$ cat config.mk
export PLATFORM = asap7
export DESIGN_NAME = store_buffer_flat
export DESIGN_NICKNAME = d
export VERILOG_FILES = /design/src/rtl/store_buf_pkg.sv /design/src/rtl/store_buffer_if.sv /design/src/rtl/store_lane_align.sv /design/src/rtl/store_buffer.sv /design/src/flat_wrapper.sv
export SDC_FILE = /design/constraint.sdc
export NUM_CORES = 1
export LEC_CHECK = 0
export BUFFER_PORTS_ARGS = -buffer_cell BUFx4_ASAP7_75t_R
export CELL_PAD_IN_SITES_DETAIL_PLACEMENT = 0
export CELL_PAD_IN_SITES_GLOBAL_PLACEMENT = 1
export CORE_ASPECT_RATIO = 0.75
export CORE_UTILIZATION = 41
export CORNER = TC
export CTS_CLUSTER_SIZE = 8
export DETAILED_ROUTE_END_ITERATION = 10
export GPL_TIMING_DRIVEN = 0
export PLACE_DENSITY_LB_ADDON = 0.1
export RECOVER_POWER = 50
export SLEW_MARGIN = 10
export SYNTH_ARGS = -nofsm -noshare
export SYNTH_HDL_FRONTEND = slang
export SYNTH_SLANG_ARGS = --single-unit
export TNS_END_PERCENT = 30
$ cat constraint.sdc
# times in ps, capacitances in fF
create_clock -name clk -period 289 [get_ports clk]
set_input_delay 57.8 -clock clk [delete_from_list [all_inputs] [get_ports clk]]
set_output_delay 57.8 -clock clk [all_outputs]
set_load 10 [all_outputs]
$ cat src/rtl/store_buf_pkg.sv
// Shared types and constants for the store buffer: op encodings,
// the queued entry layout and the byte-enable patterns.
package store_buf_pkg;

    typedef enum logic [1:0] {
        ST_SW  = 2'b00,
        ST_SH  = 2'b01,
        ST_SB  = 2'b10,
        ST_RSV = 2'b11
    } st_op_e;

    typedef struct packed {
        logic [31:2] word_addr;
        logic [31:0] data;
        logic [3:0]  be;
    } sb_entry_t;

    localparam logic [3:0] BE_NONE    = 4'b0000;
    localparam logic [3:0] BE_WORD    = 4'b1111;
    localparam logic [3:0] BE_HALF_LO = 4'b0011;
    localparam logic [3:0] BE_HALF_HI = 4'b1100;
    localparam logic [3:0] BE_BYTE0   = 4'b0001;

endpackage

$ cat src/rtl/store_buffer_if.sv
// Bus bundle between the datapath/memory side (master) and the store
// buffer (slave): store request, flush/status, memory write port and
// the load-forwarding lookup.
interface store_buffer_if #(
    parameter int CW = 3
);
    logic          st_valid;
    logic [1:0]    st_op;
    logic [31:0]   st_addr;
    logic [31:0]   st_data;
    logic          st_ready;
    logic          st_err;
    logic          flush;
    logic          drained;
    logic [CW-1:0] count;
    logic          mem_wvalid;
    logic [31:2]   mem_addr;
    logic [31:0]   mem_wdata;
    logic [3:0]    mem_be;
    logic          mem_wready;
    logic [31:2]   ld_addr;
    logic          ld_hit;
    logic [31:0]   ld_data;
    logic [3:0]    ld_be;

    modport master (
        output st_valid, st_op, st_addr, st_data, flush, mem_wready, ld_addr,
        input  st_ready, st_err, drained, count, mem_wvalid, mem_addr,
               mem_wdata, mem_be, ld_hit, ld_data, ld_be
    );

    modport slave (
        input  st_valid, st_op, st_addr, st_data, flush, mem_wready, ld_addr,
        output st_ready, st_err, drained, count, mem_wvalid, mem_addr,
               mem_wdata, mem_be, ld_hit, ld_data, ld_be
    );
endinterface

$ cat src/rtl/store_lane_align.sv
// Combinational store alignment: places sw/sh/sb data on the proper
// byte lanes, builds byte enables and flags misaligned addresses.
// The reserved op is not judged here; the caller rejects it.
module store_lane_align
    import store_buf_pkg::*;
(
    input  st_op_e      op,
    input  logic [1:0]  addr_lo,
    input  logic [31:0] data,
    output logic [31:0] wdata,
    output logic [3:0]  be,
    output logic        misaligned
);

    // Replicate the narrow datum across lanes and pick enables by offset.
    always_comb begin
        wdata      = data;
        be         = BE_NONE;
        misaligned = 1'b0;
        case (op)
            ST_SW: begin
                be         = BE_WORD;
                misaligned = (addr_lo != 2'b00);
            end
            ST_SH: begin
                wdata      = {2{data[15:0]}};
                be         = addr_lo[1] ? BE_HALF_HI : BE_HALF_LO;
                misaligned = addr_lo[0];
            end
            ST_SB: begin
                wdata = {4{data[7:0]}};
                be    = BE_BYTE0 << addr_lo;
            end
            default: begin
                wdata = data;
            end
        endcase
    end

endmodule

$ cat src/rtl/store_buffer.sv
// Posted-write store buffer: aligns stores, queues up to DEPTH entries
// and drains them in order to data memory over valid/ready.
// Optional load forwarding is built when STORE_BUF_FWD_EN is defined;
// otherwise ld_hit/ld_data/ld_be are tied low and no comparators exist.
module store_buffer
    import store_buf_pkg::*;
#(
    parameter int DEPTH = 4,
    parameter int CW    = $clog2(DEPTH) + 1
)(
    input  logic          clk,
    input  logic          reset,
    store_buffer_if.slave bus
);

    localparam int PW = $clog2(DEPTH);

    sb_entry_t     entries_reg [DEPTH];
    logic [PW-1:0] head_reg;
    logic [PW-1:0] tail_reg;
    logic [CW-1:0] count_reg;
    logic [CW-1:0] count_next;
    logic          err_reg;

    logic [31:0]   al_data;
    logic [3:0]    al_be;
    logic          al_misaligned;
    logic          full;
    logic          ready;
    logic          bad_req;
    logic          enq;
    logic          rej;
    logic          deq;
    sb_entry_t     head_entry;

    store_lane_align u_align (
        .op         (st_op_e'(bus.st_op)),
        .addr_lo    (bus.st_addr[1:0]),
        .data       (bus.st_data),
        .wdata      (al_data),
        .be         (al_be),
        .misaligned (al_misaligned)
    );

    // Full blocks acceptance even if the head leaves this cycle.
    assign full    = (count_reg == CW'(DEPTH));
    assign ready   = !full && !bus.flush;
    assign bad_req = al_misaligned || (st_op_e'(bus.st_op) == ST_RSV);
    assign enq     = bus.st_valid && ready && !bad_req;
    assign rej     = bus.st_valid && ready && bad_req;
    assign deq     = (count_reg != '0) && bus.mem_wready;

    // Occupancy: simultaneous enqueue and dequeue cancel out.
    always_comb begin
        count_next = count_reg;
        case ({enq, deq})
            2'b10:   count_next = count_reg + 1'b1;
            2'b01:   count_next = count_reg - 1'b1;
            default: count_next = count_reg;
        endcase
    end

    // Pointers, count and the one-cycle reject pulse.
    always_ff @(posedge clk) begin
        if (reset) begin
            head_reg  <= '0;
            tail_reg  <= '0;
            count_reg <= '0;
            err_reg   <= 1'b0;
        end else begin
            if (enq) tail_reg <= tail_reg + 1'b1;
            if (deq) head_reg <= head_reg + 1'b1;
            count_reg <= count_next;
            err_reg   <= rej;
        end
    end

    // Entry storage; contents are meaningless outside the head..tail window.
    always_ff @(posedge clk) begin
        if (enq) begin
            entries_reg[tail_reg] <= '{word_addr: bus.st_addr[31:2],
                                       data:      al_data,
                                       be:        al_be};
        end
    end

    assign head_entry     = entries_reg[head_reg];
    assign bus.st_ready   = ready;
    assign bus.st_err     = err_reg;
    assign bus.drained    = (count_reg == '0);
    assign bus.count      = count_reg;
    assign bus.mem_wvalid = (count_reg != '0);
    assign bus.mem_addr   = head_entry.word_addr;
    assign bus.mem_wdata  = head_entry.data;
    assign bus.mem_be     = head_entry.be;

`ifdef STORE_BUF_FWD_EN
    logic [DEPTH-1:0] slot_match;
    logic             fwd_hit;
    logic [31:0]      fwd_data;
    logic [3:0]       fwd_be;

    // A slot is live when its age behind the head is below count;
    // the head still matches while it is being dequeued.
    generate
        for (genvar gi = 0; gi < DEPTH; gi++) begin : g_match
            logic [PW-1:0] age;
            assign age = PW'(gi) - head_reg;
            assign slot_match[gi] = ({1'b0, age} < count_reg) &&
                                    (entries_reg[gi].word_addr == bus.ld_addr);
        end
    endgenerate

    // Walk oldest to youngest so the youngest matching entry wins.
    always_comb begin
        fwd_hit  = 1'b0;
        fwd_data = '0;
        fwd_be   = '0;
        for (int i = 0; i < DEPTH; i++) begin
            if (slot_match[head_reg + PW'(i)]) begin
                fwd_hit  = 1'b1;
                fwd_data = entries_reg[head_reg + PW'(i)].data;
                fwd_be   = entries_reg[head_reg + PW'(i)].be;
            end
        end
    end

    assign bus.ld_hit  = fwd_hit;
    assign bus.ld_data = fwd_data;
    assign bus.ld_be   = fwd_be;
`else
    logic unused_ld_addr;
    assign unused_ld_addr = ^bus.ld_addr;
    assign bus.ld_hit  = 1'b0;
    assign bus.ld_data = '0;
    assign bus.ld_be   = '0;
`endif

endmodule

$ cat src/flat_wrapper.sv
// flat-port wrapper written by rule: the top's interface ports become plain ports
module store_buffer_flat import store_buf_pkg::*;
#(
    parameter int DEPTH = 4,
    parameter int CW    = $clog2(DEPTH) + 1
)
  (clk, reset, bus_st_valid, bus_st_op, bus_st_addr, bus_st_data, bus_flush, bus_mem_wready, bus_ld_addr, bus_st_ready, bus_st_err, bus_drained, bus_count, bus_mem_wvalid, bus_mem_addr, bus_mem_wdata, bus_mem_be, bus_ld_hit, bus_ld_data, bus_ld_be);
  store_buffer_if #(.CW(CW)) bus_i ();
  input  logic clk;
  input  logic reset;
  input wire logic [$bits(bus_i.st_valid)-1:0] bus_st_valid;
  input wire logic [$bits(bus_i.st_op)-1:0] bus_st_op;
  input wire logic [$bits(bus_i.st_addr)-1:0] bus_st_addr;
  input wire logic [$bits(bus_i.st_data)-1:0] bus_st_data;
  input wire logic [$bits(bus_i.flush)-1:0] bus_flush;
  input wire logic [$bits(bus_i.mem_wready)-1:0] bus_mem_wready;
  input wire logic [$bits(bus_i.ld_addr)-1:0] bus_ld_addr;
  output wire logic [$bits(bus_i.st_ready)-1:0] bus_st_ready;
  output wire logic [$bits(bus_i.st_err)-1:0] bus_st_err;
  output wire logic [$bits(bus_i.drained)-1:0] bus_drained;
  output wire logic [$bits(bus_i.count)-1:0] bus_count;
  output wire logic [$bits(bus_i.mem_wvalid)-1:0] bus_mem_wvalid;
  output wire logic [$bits(bus_i.mem_addr)-1:0] bus_mem_addr;
  output wire logic [$bits(bus_i.mem_wdata)-1:0] bus_mem_wdata;
  output wire logic [$bits(bus_i.mem_be)-1:0] bus_mem_be;
  output wire logic [$bits(bus_i.ld_hit)-1:0] bus_ld_hit;
  output wire logic [$bits(bus_i.ld_data)-1:0] bus_ld_data;
  output wire logic [$bits(bus_i.ld_be)-1:0] bus_ld_be;
  assign bus_i.st_valid = bus_st_valid;
  assign bus_i.st_op = bus_st_op;
  assign bus_i.st_addr = bus_st_addr;
  assign bus_i.st_data = bus_st_data;
  assign bus_i.flush = bus_flush;
  assign bus_i.mem_wready = bus_mem_wready;
  assign bus_i.ld_addr = bus_ld_addr;
  assign bus_st_ready = bus_i.st_ready;
  assign bus_st_err = bus_i.st_err;
  assign bus_drained = bus_i.drained;
  assign bus_count = bus_i.count;
  assign bus_mem_wvalid = bus_i.mem_wvalid;
  assign bus_mem_addr = bus_i.mem_addr;
  assign bus_mem_wdata = bus_i.mem_wdata;
  assign bus_mem_be = bus_i.mem_be;
  assign bus_ld_hit = bus_i.ld_hit;
  assign bus_ld_data = bus_i.ld_data;
  assign bus_ld_be = bus_i.ld_be;
  store_buffer #(.DEPTH(DEPTH), .CW(CW)) u_core (.clk(clk), .reset(reset), .bus(bus_i));
endmodule
==> results.md, run 1 <==
- Outcome: finished with violations
- Failing checks: setup timing
- GRT Util Overall: 12.1%
- Hold Startpoint: bus_st_addr[9]
- First-pass GRT wire length: 8600 µm
- Share of layout cells above drive strength 1: 29.7%
- Req. time, crit path: 231 ps
- Die Ht: 21.1 µm
- CP Capture Type: output pin
- DRT iter0 DRCs: 347
- Max-cap violations: 0
- Layout area overhead: 25.8%
- Largest delay share family, worst path: buffers and inverters
- # diodes: 0
- Commonest non-fill, non-tap cell in the layout: AND3x1
- Compound-gate portion of the synthesized area: 26.4%
- FF-to-FF setup slack: -34 ps
- Htree depth: 2
- DRT Pass-1 Iters: 6
- Slowest cell delay on critical path: 65 ps
- FMAX: 2570 MHz
- Reg-to-Reg End: u_core.entries_reg[0][61]
- Grt total ovfl: 0
- Max IR drop VDD: 6.40 mV
- Fillers: 2644
- Worst path slowest cell: DFFHQNx2
- Clock skew: 9.53 ps
- Remaining antenna violation count: 0
- Mapped Avg Cell Area: 0.120 µm²
- Final period util: 135%
- Max Fanout on Critical Path: 7
- Clock Latency Late Sink: 92 ps
- Drt total wl: 6020 µm
- Fin. Hold Viols: 0
- Min-Delay Path Depth: 3
- HPWL after DPL: 4110 µm
- Clk slew on worst S/H paths: 10 ps
- CP Cell Sequence: BUFx6f -> BUFx12f -> BUFx12f -> NAND2x2 -> OA211x2 -> AO21x1 -> BUFx6f
- M4 WL: 632 µm
- Clock buffer count from CTS: 40
- Vias in the first global route: 14100
- Post-Synthesis Cells: 1674
- WP data arrival: 331 ps
- Static leakage: 290 nW
- Main combinational cell family by area after synthesis: compound AO/OA/AOI/OAI gates
- Post-Place Cell Area: 221 µm²
- Fin nets: 2036
- IO Pins: 211
- Min-Delay Path Class: primary input to register
- Final min period: 389 ps
- IO Port Bufs: 135
- Simple-gate area share of the yosys netlist: 20.0%
- Post-Syn Area: 200 µm²
- Most frequent cells in the layout: AND3x1, DFFHQNx1, AO21x1
- Final Cell Area: 252 µm²
- XOR/XNOR Fraction of Synth Area: 0.321%
- Ys Warns: 1
- M2 wire length: 2600 µm
- Total die area: 581 µm²
- Via-per-instance ratio: 7.56
- Fin util: 52.4%
- Initial Util: 41.6%
- Design Power: 4.10 mW
- Row count: 70
- Unique masters post-synth: 28
- Core area: 481 µm²
- Worst reg2reg path depth: 9
- Routed M3 length: 2640 µm
- Final RePlAce weighted congestion: 0.577
- Worst slew margin: 70.3%
- Tightest Pin Transition: 95.2 ps
- Routed WL per cell: 2.85 µm
- Seq cells post-synth: 274
- Unrepaired setup endpoints after global routing: true
- Largest net degree at the start of global routing: 11
- Root Buffer: BUFx8
- Min-Delay Endpoint: u_core.entries_reg[2][43]
- Kind of start point of the critical path: register
- PnR worst setup slack: -100 ps
- Max Transition Viols Final: 0
- Final Setup Violations: 322
- Power Dens Cells: 16300 nW/µm²
- Chip width: 27.5 µm
- Crit. path cell count: 7
- TritonCTS clock tree: done
- Adder-Cell Fraction of Synth Area: 0%
- Max reg flops: 264
- Sequential fraction of the synthesis area: 39.9%
- Clk buf depth: 3
- Crit path buffers/inverters: 4
- Worst R2R Start: u_core.bus.count[1]
- Kind of critical path: register to output pin
- Vias: 16000
- Clk sink count: 274
- Drt drc: 0
-- power by group --
group | switching, mW | leakage (nW) | total (mW) | internal, mW
combinational | 0.689 | 209 | 1.22 | 0.534
clock | 0.508 | 20.5 | 1.44 | 0.932
sequential | 0.0829 | 60.6 | 1.44 | 1.36
-- synth_stat cells --
cell type	n	area, µm²
BUFx2	145	10.6
NAND2x1	76	6.65
INVx1	233	10.2
OR3x1	2	0.175
BUFx12f	7	1.84
AOI211x1	1	0.175
NAND2x2	5	0.729
BUFx4f	5	0.583
OR4x1	1	0.102
NOR2x1	76	6.65
AO221x1	1	0.146
BUFx6f	20	2.92
OAI21x1	1	0.117
XNOR2x2	3	0.481
DFFHQNx1	274	79.9
XOR2x2	1	0.160
AOI21x1	130	15.2
OA211x2	79	9.21
AO21x1	266	23.3
INVx3	1	0.0729
TIELOx1	1	0.0437
OA21x2	8	0.816
BUFx3	5	0.437
AO21x2	38	3.88
OR2x2	3	0.262
AND2x2	15	1.31
INVx2	1	0.0583
AND3x1	276	24.1
-- repair_timing --
action,4_1_cts,5_1_grt
setup buffers,17,8
setup endpoints to repair,335,335
gates cloned,17,5
gates resized for setup,323,67
pin swaps,58,29
endpoints found under the hold margin,2,0
hold buffers,2,0
-- worst max path at each step --
stage	to	slack (ps)
4_1_cts	bus_mem_wdata[16]	-105
5_1_grt	bus_mem_wdata[19]	-110
2_1_floorplan	u_core.entries_reg[3][63]	1
3_5_place_dp	u_core.entries_reg[0][64]	-49
3_3_place_gp	u_core.entries_reg[0][62]	-47
6_report	bus_mem_wdata[20]	-100
-- kinds of logic after synthesis --
logic type	Yosys count
AO/OA/AOI/OAI	524
XOR/XNOR	4
buffers and inverters	417
flip-flops	274
other	1
AND/OR/NAND/NOR	454
-- layer usage --
layer,vias to the layer above,global-route usage (%),part of all wire (%)
M1,5975,-,-
M2,8770,31.0,43
M3,1034,22.1,44
M4,189,3.82,10
M5,2,2.27,2.6
M6,0,0,0.017
M7,-,0,0
-- metrics by stage --
stage                     instances  setup slack, ps  TNS (ps)  hold WS, ps
after floorplan                1710             1.24         0         51.5
after global placement         2021            -47.5    -11819         52.5
after detailed placement       2021            -49.5    -12203         53.1
after CTS                      2101             -105    -10081         5.75
after global routing           2113             -110    -12547         6.58
final                          2113             -100    -10271         10.3
-- area by class of cell --
class | instances | area [µm²] | share of cell area [%]
tap | 176 | 5.13 | 2.04
tie | 37 | 1.62 | 0.643
inverter | 235 | 10.3 | 4.11
clock buffer | 42 | 12.7 | 5.06
multi-input combinational | 982 | 93.9 | 37.3
clock inverter | 2 | 0.481 | 0.191
timing repair buffer | 184 | 24.8 | 9.85
sequential | 274 | 79.9 | 31.8
buffer | 181 | 22.7 | 9.03
-- worst min-delay path, cell delays in order --
cell and delay (ps):
BUFx4 24, AND3x1 16, AO21x1 17
Note: power is estimated with default switching activity, not from simulation.
==> run 2: changes to the inputs <==
--- a/config.mk
+++ b/config.mk
@@ -5,13 +5,14 @@
 export SDC_FILE = /design/constraint.sdc
 export NUM_CORES = 1
 export LEC_CHECK = 0
+export ABC_AREA = 1
 export BUFFER_PORTS_ARGS = -buffer_cell BUFx4_ASAP7_75t_R
 export CELL_PAD_IN_SITES_DETAIL_PLACEMENT = 0
 export CELL_PAD_IN_SITES_GLOBAL_PLACEMENT = 1
 export CORE_ASPECT_RATIO = 0.75
 export CORE_UTILIZATION = 41
 export CORNER = TC
-export CTS_CLUSTER_SIZE = 8
+export CTS_CLUSTER_SIZE = 24
 export DETAILED_ROUTE_END_ITERATION = 10
 export GPL_TIMING_DRIVEN = 0
 export PLACE_DENSITY_LB_ADDON = 0.1
==> run 2 against run 1 <==
  * The run still ends with setup timing unresolved
  * Largest power group is now combinational logic
  * Total power rose by 11%
  * Setup slack got worse by 1.6 ps
  * Critical endpoint is now bus_mem_wdata[26]
  * Sequential power rose by 11%
  * Critical path type unchanged
==> results.md, run 2 <==
- Share of layout cells above drive strength 1: 43.1% (was 29.7%)
- Routed WL per cell: 2.68 µm (was 2.85 µm)
- TritonCTS clock tree: done (unchanged)
- Count leader, synth: NAND2x1 (was AND3x1)
- Static leakage: 256 nW (was 290 nW)
- Clk sink count: 274 (unchanged)
- Row count: 67 (was 70)
- Max Transition Viols Final: 0 (unchanged)
- Synth area leaders: DFFHQNx1, NAND2x1, OA21x2, AO21x1, BUFx2 (was DFFHQNx1, AND3x1, AO21x1, AOI21x1, BUFx2)
- Share of power burned in registers: 35.2% (was 35.1%)
- # diodes: 0 (unchanged)
- Final Cell Area: 227 µm² (was 252 µm²)
- Max Fanout on Critical Path: 5 (was 7)
- Core area: 440 µm² (was 481 µm²)
- IO Pins: 211 (unchanged)
- Worst reg2reg path depth: 10 (was 9)
- Top_reg_cell synth: DFFHQNx1 (unchanged)
- Via-per-instance ratio: 7.53 (was 7.56)
- PnR worst setup slack: -102 ps (was -100 ps)
- Sequential fraction of the synthesis area: 43.9% (was 39.9%)
- Clock buffer count from CTS: 16 (was 40)
- Grt total ovfl: 0 (unchanged)
- DRT Pass-1 Iters: 4 (was 6)
- Post-Place Cell Area: 204 µm² (was 221 µm²)
- Unique masters post-synth: 23 (was 28)
- HPWL after DPL: 3210 µm (was 4110 µm)
- Async S/R FF share, synth: 0% (unchanged)
- Kind of start point of the critical path: register (unchanged)
- Tightest Pin Transition: 68.9 ps (was 95.2 ps)
- Worst slew margin: 78.5% (was 70.3%)
- Sw Ratio: 36.4% (was 31.2%)
- Area leader, netlist: DFFHQNx1 (unchanged)
- Clk buf depth: 3 (unchanged)
- Drt total wl: 4750 µm (was 6020 µm)
- Largest net degree at the start of global routing: 25 (was 11)
- Place WS: -52.4 ps (was -49.5 ps)
- Final min period: 391 ps (was 389 ps)
- Failing checks: setup timing (unchanged)
- Outcome: finished with violations (unchanged)
- FMAX: 2560 MHz (was 2570 MHz)
- Post-Synthesis Cells: 1390 (was 1674)
- Chip width: 26.3 µm (was 27.5 µm)
- First-pass GRT wire length: 7000 µm (was 8600 µm)
- Min-Delay Path Depth: 2 (was 3)
- Max reg flops: 264 (unchanged)
- Power Dens Cells: 20000 nW/µm² (was 16300 nW/µm²)
- P_int: 2.89 mW (was 2.82 mW)
- FF-to-FF setup slack: -19 ps (was -34 ps)
- Clock Latency Late Sink: 87 ps (was 92 ps)
- Top routing layer used: M5 (was M6)
- Most frequent cells in the layout: AO21x1, NAND2x1, DFFHQNx1 (was AND3x1, DFFHQNx1, AO21x1)
- Root Buffer: BUFx8 (unchanged)
- Req. time, crit path: 231 ps (about the same)
- CP Capture Type: output pin (unchanged)
- Reg-to-Reg End: u_core.entries_reg[0][19] (was u_core.entries_reg[0][61])
- Clk slew on worst S/H paths: 20 ps (was 10 ps)
- Final period util: 135% (about the same)
- M4 WL: 300 µm (was 632 µm)
- Top-area cell type share of the netlist area: 43.9% (was 39.9%)
- Final Setup Violations: 197 (was 322)
- Worst R2R Start: u_core.bus.count[1] (unchanged)
- DRT iter0 DRCs: 191 (was 347)
- Initial Util: 41.4% (was 41.6%)
- Min-Delay Path Class: primary input to register (unchanged)
- Synth top cells by count: NAND2x1, AO21x1, DFFHQNx1, OA21x2, BUFx2 (was AND3x1, DFFHQNx1, AO21x1, INVx1, BUFx2)
- Combinational Power Share: 44.7% (was 29.8%)
- Fin util: 51.6% (was 52.4%)
- Commonest non-fill, non-tap cell in the layout: AO21x1 (was AND3x1)
- M2 wire length: 2110 µm (was 2600 µm)
- Total die area: 534 µm² (was 581 µm²)
- Fin nets: 1732 (was 2036)
- Clock skew: 8.54 ps (was 9.53 ps)
- Ys Warns: 1 (unchanged)
- Remaining antenna violation count: 0 (unchanged)
- WP data arrival: 333 ps (was 331 ps)
- Die Ht: 20.3 µm (was 21.1 µm)
- Vias: 13400 (was 16000)
- Psw: 1.65 mW (was 1.28 mW)
- Unrepaired setup endpoints after global routing: true (unchanged)
- Vias in the first global route: 12100 (was 14100)
- Fillers: 2337 (was 2644)
- Fin. Hold Viols: 0 (unchanged)
- Drt drc: 0 (unchanged)
- Seq cells post-synth: 274 (unchanged)
- Htree depth: 1 (was 2)
- GRT Util Overall: 10.5% (was 12.1%)
- Mapped Avg Cell Area: 0.131 µm² (was 0.120 µm²)
- Kind of critical path: register to output pin (unchanged)
- Layout area overhead: 24.5% (was 25.8%)
- Min-Delay Endpoint: u_core.entries_reg[0][63] (was u_core.entries_reg[2][43])
- Final RePlAce weighted congestion: 0.565 (was 0.577)
- Max IR drop VDD: 5.93 mV (was 6.40 mV)
- Routed M3 length: 2160 µm (was 2640 µm)
- Clock share of power: 20.1% (was 35.1%)
- Post-Syn Area: 182 µm² (was 200 µm²)
- Max-cap violations: 0 (unchanged)
- IO Port Bufs: 143 (was 135)
- Hold Startpoint: bus_st_addr[29] (was bus_st_addr[9])
[run 2: repair_timing]
item / in CTS / in global routing
resized for setup: 231 / 119
hold buffers: 1 / 9
endpoints found under the hold margin: 1 / 14
endpoints found under the setup margin: 334 / 335
gates cloned: 12 / 5
pin swaps: 28 / 19
setup buffers: 14 / 4
[run 2: metal layers]
layer | global-route usage, % | vias up
M3 | 20.2 | 618
M1 | - | 5061
M7 | 0 | -
M5 | 2.45 | 0
M4 | 2.19 | 174
M2 | 26.3 | 7504
M6 | 0 | 0
[run 2: logic make-up (layout without fill, tap and decap cells)]
group / after synthesis / count (layout) / synth area share, %
other: 1 / 37 / 0.0240
buffers and inverters: 166 / 381 / 7.80
AND/OR/NAND/NOR: 379 / 379 / 18.3
AO/OA/AOI/OAI: 570 / 570 / 30.0
flip-flops: 274 / 274 / 43.9
[run 2: worst max path at each step]
stage / from / to / slack [ps] / depth (start not counted)
2_1_floorplan: u_core.bus.count[0] / u_core.entries_reg[3][52] / -4 / 10
3_3_place_gp: register / bus_mem_wdata[26] / -55 / 7
3_5_place_dp: register / bus_mem_wdata[26] / -52 / 7
4_1_cts: register / bus_mem_addr[24] / -96 / 7
5_1_grt: register / bus_mem_addr[27] / -112 / 7
6_report: register / bus_mem_wdata[26] / -102 / 7
[run 2: worst max-delay path, cell delays in order (launching register included)]
cell	delay (ps)
DFFHQNx2	75
INVx3	23
BUFx12f	25
BUFx12f	22
AO21x1	22
AO21x1	27
NAND2x2	18
BUFx6f	25
[run 2: through the flow]
stage	power [mW]	setup TNS, ps	instances	hold slack (ps)
finish	4.54	-7300	1775	4.26
CTS	4.53	-6348	1758	1.84
floorplan	3.07	-253	1426	62.9
detailed placement	3.48	-14098	1703	64.4
global route	4.66	-9836	1775	0.00103
global placement	3.48	-13697	1703	64.4
[run 2: power groups by stage]
stage | logic (mW) | clock network (mW) | registers (mW)
final | 2.03 | 0.912 | 1.60
after global routing | 2.10 | 0.952 | 1.61
after CTS | 2.01 | 0.921 | 1.60
after detailed placement | 1.85 | 0 | 1.63
after global placement | 1.85 | 0 | 1.63
after floorplan | 1.46 | 0 | 1.62
[run 2: area by class of cell]
type / count / area, µm² / area share [%]
Inverter: 23 / 1.14 / 0.501
Clock inverter: 2 / 0.219 / 0.0964
Clock buffer: 26 / 6.90 / 3.04
Multi-Input combinational cell: 949 / 91.3 / 40.2
Timing Repair Buffer: 188 / 23.3 / 10.3
Tap cell: 134 / 3.91 / 1.72
Tie cell: 37 / 1.62 / 0.713
Sequential cell: 274 / 79.9 / 35.2
Buffer: 142 / 18.6 / 8.19
==> run 3: changes to the inputs <==
--- a/config.mk
+++ b/config.mk
@@ -5,7 +5,6 @@
 export SDC_FILE = /design/constraint.sdc
 export NUM_CORES = 1
 export LEC_CHECK = 0
-export ABC_AREA = 1
 export BUFFER_PORTS_ARGS = -buffer_cell BUFx4_ASAP7_75t_R
 export CELL_PAD_IN_SITES_DETAIL_PLACEMENT = 0
 export CELL_PAD_IN_SITES_GLOBAL_PLACEMENT = 1
==> run 3 against run 2 <==
  * The flow still finishes with violations (setup timing)
  * Sequential power down 11%
  * Combinational power decreased by 40%
  * Via count increased by 18%
  * Final cell count rose by 18%
  * Largest power group is now registers
  * Clock skew down 0.32 ps
  * Largest cell class unchanged
  * Total power is 22% lower
  * Clock power shrank 2.7%
  * Routed wire length increased by 25%
  * Utilization down 1.2 points
  * Count of clock-buffer cells in the layout decreased by 1
  * Flip-flop and latch count unchanged
==> results.md, run 3 (synthesis gave the netlist of run 1 again) <==
- HPWL after DPL: 4110 µm (was 3210 µm)
- Final RePlAce weighted congestion: 0.577 (was 0.565)
- FMAX: 2580 MHz (was 2560 MHz)
- Total die area: 581 µm² (was 534 µm²)
- Kind of critical path: register to output pin (unchanged)
- Outcome: finished with violations (unchanged)
- Worst slew margin: 70.5% (was 78.5%)
- Clock buffer count from CTS: 17 (was 16)
- Static leakage: 272 nW (was 256 nW)
- Design Power: 3.52 mW (was 4.54 mW)
- Clk buf depth: 3 (unchanged)
- Vias: 15700 (was 13400)
- First-pass GRT wire length: 8480 µm (was 7000 µm)
- Largest net degree at the start of global routing: 24 (was 25)
- PnR worst setup slack: -98.7 ps (was -102 ps)
- Max Fanout on Critical Path: 10 (was 5)
- Sum of negative setup slack: -8599 ps (was -7300 ps)
- CP Capture Type: output pin (unchanged)
- Share of layout cells above drive strength 1: 29.1% (was 43.1%)
- GRT Util Overall: 11.9% (was 10.5%)
- Min-Delay Path Depth: 3 (was 2)
- Layout area overhead: 21.3% (was 24.5%)
- Unrepaired setup endpoints after global routing: true (unchanged)
- Final min period: 388 ps (was 391 ps)
- Max Transition Viols Final: 0 (unchanged)
- IO Pins: 211 (unchanged)
- Htree depth: 1 (unchanged)
- Routed WL per cell: 2.84 µm (was 2.68 µm)
- Via-per-instance ratio: 7.53 (about the same)
- TritonCTS clock tree: done (unchanged)
- Die Ht: 21.1 µm (was 20.3 µm)
- Root Buffer: BUFx8 (unchanged)
- Final period util: 134% (was 135%)
- Worst reg2reg path depth: 8 (was 10)
- M4 WL: 597 µm (was 300 µm)
- Fin. Hold Viols: 0 (unchanged)
- Row count: 70 (was 67)
- Vias in the first global route: 13800 (was 12100)
- Kind of start point of the critical path: register (unchanged)
- Max-cap violations: 0 (unchanged)
- Hold WS: 10.3 ps (was 4.26 ps)
- IO Port Bufs: 135 (was 143)
- WP data arrival: 330 ps (was 333 ps)
- Commonest non-fill, non-tap cell in the layout: AND3x1 (was AO21x1)
- Chip width: 27.5 µm (was 26.3 µm)
- Max IR drop VDD: 5.99 mV (was 5.93 mV)
- FF-to-FF setup slack: -22 ps (was -19 ps)
- Fillers: 2667 (was 2337)
- DRT iter0 DRCs: 374 (was 191)
- Power Dens Cells: 14500 nW/µm² (was 20000 nW/µm²)
- Failing checks: setup timing (unchanged)
- Core area: 481 µm² (was 440 µm²)
- Routed M3 length: 2620 µm (was 2160 µm)
- Drt total wl: 5930 µm (was 4750 µm)
- Clock Latency Late Sink: 87 ps (about the same)
- Drt drc: 0 (unchanged)
- Final Setup Violations: 284 (was 197)
- DRT Pass-1 Iters: 6 (was 4)
- Fin nets: 2005 (was 1732)
- Initial Util: 41.6% (was 41.4%)
- Req. time, crit path: 231 ps (about the same)
- Min-Delay Path Class: primary input to register (unchanged)
- Tightest Pin Transition: 94.4 ps (was 68.9 ps)
- Max reg flops: 264 (unchanged)
- Clk slew on worst S/H paths: 22 ps (was 20 ps)
- M2 wire length: 2570 µm (was 2110 µm)
- Remaining antenna violation count: 0 (unchanged)
- Most frequent cells in the layout: AND3x1, DFFHQNx1, AO21x1 (was AO21x1, NAND2x1, DFFHQNx1)
- Clock skew: 8.23 ps (was 8.54 ps)
- Clk sink count: 274 (unchanged)
- Grt total ovfl: 0 (unchanged)
- # diodes: 0 (unchanged)
## run 3: layer usage
metal | track usage (%) | part of all wire [%] | vias to the layer above
M7 | 0 | 0 | -
M2 | 30.7 | 43 | 8652
M1 | - | - | 5921
M6 | 0 | 0 | 0
M4 | 3.62 | 10 | 169
M5 | 1.80 | 2.3 | 0
M3 | 22.0 | 44 | 988
## run 3: worst paths after layout
kind	from	to
max reg2reg	u_core.bus.count[0]	u_core.entries_reg[2][64]
max	register	bus_mem_wdata[7]
min	bus_st_addr[13]	u_core.entries_reg[3][47]
min reg2reg	u_core.entries_reg[3][16]	u_core.entries_reg[3][16]
## run 3: through the flow
| stage | utilization [%] | setup WS (ps) | cells | instance area [µm²] |
|---|---|---|---|---|
| global route | 50.5 | -107 | 2090 | 243 |
| floorplan | - | 1.24 | 1710 | 202 |
| detailed placement | 45.9 | -49.5 | 2021 | 221 |
| finish | 50.5 | -98.7 | 2090 | 243 |
| global placement | 45.9 | -47.5 | 2021 | 221 |
| CTS | 49.6 | -99.7 | 2076 | 239 |
## run 3: power by group
group          internal [mW]  switching, mW  total, mW
logic                  0.524          0.687       1.21
registers               1.34         0.0834       1.42
clock network          0.466          0.421      0.887
total                   2.33           1.19       3.52
## run 3: area by class of cell
| type | count | area, µm² | share of cell area (%) |
|---|---|---|---|
| Multi-Input combinational cell | 982 | 94.1 | 38.8 |
| Inverter | 235 | 10.4 | 4.27 |
| Buffer | 182 | 22.8 | 9.38 |
| Tap cell | 176 | 5.13 | 2.12 |
| Clock buffer | 25 | 6.34 | 2.61 |
| Sequential cell | 274 | 79.9 | 33.0 |
| Timing Repair Buffer | 175 | 21.9 | 9.05 |
| Tie cell | 37 | 1.62 | 0.667 |
| Clock inverter | 4 | 0.437 | 0.180 |
## run 3: repair_timing
item | in CTS | in global routing
pin swaps | 57 | 29
hold buffers | 2 | 0
resized for setup | 296 | 53
cloned | 14 | 5
setup endpoints to repair | 335 | 335
setup buffers | 10 | 9
hold endpoints to repair | 2 | 0
## run 3: critical path, stage by stage, from the launching register on
cell and delay [ps]:
DFFHQNx2 70, BUFx6f 28, BUFx6f 24, BUFx12f 24
OA211x2 34, AO21x1 27, BUFx6f 25
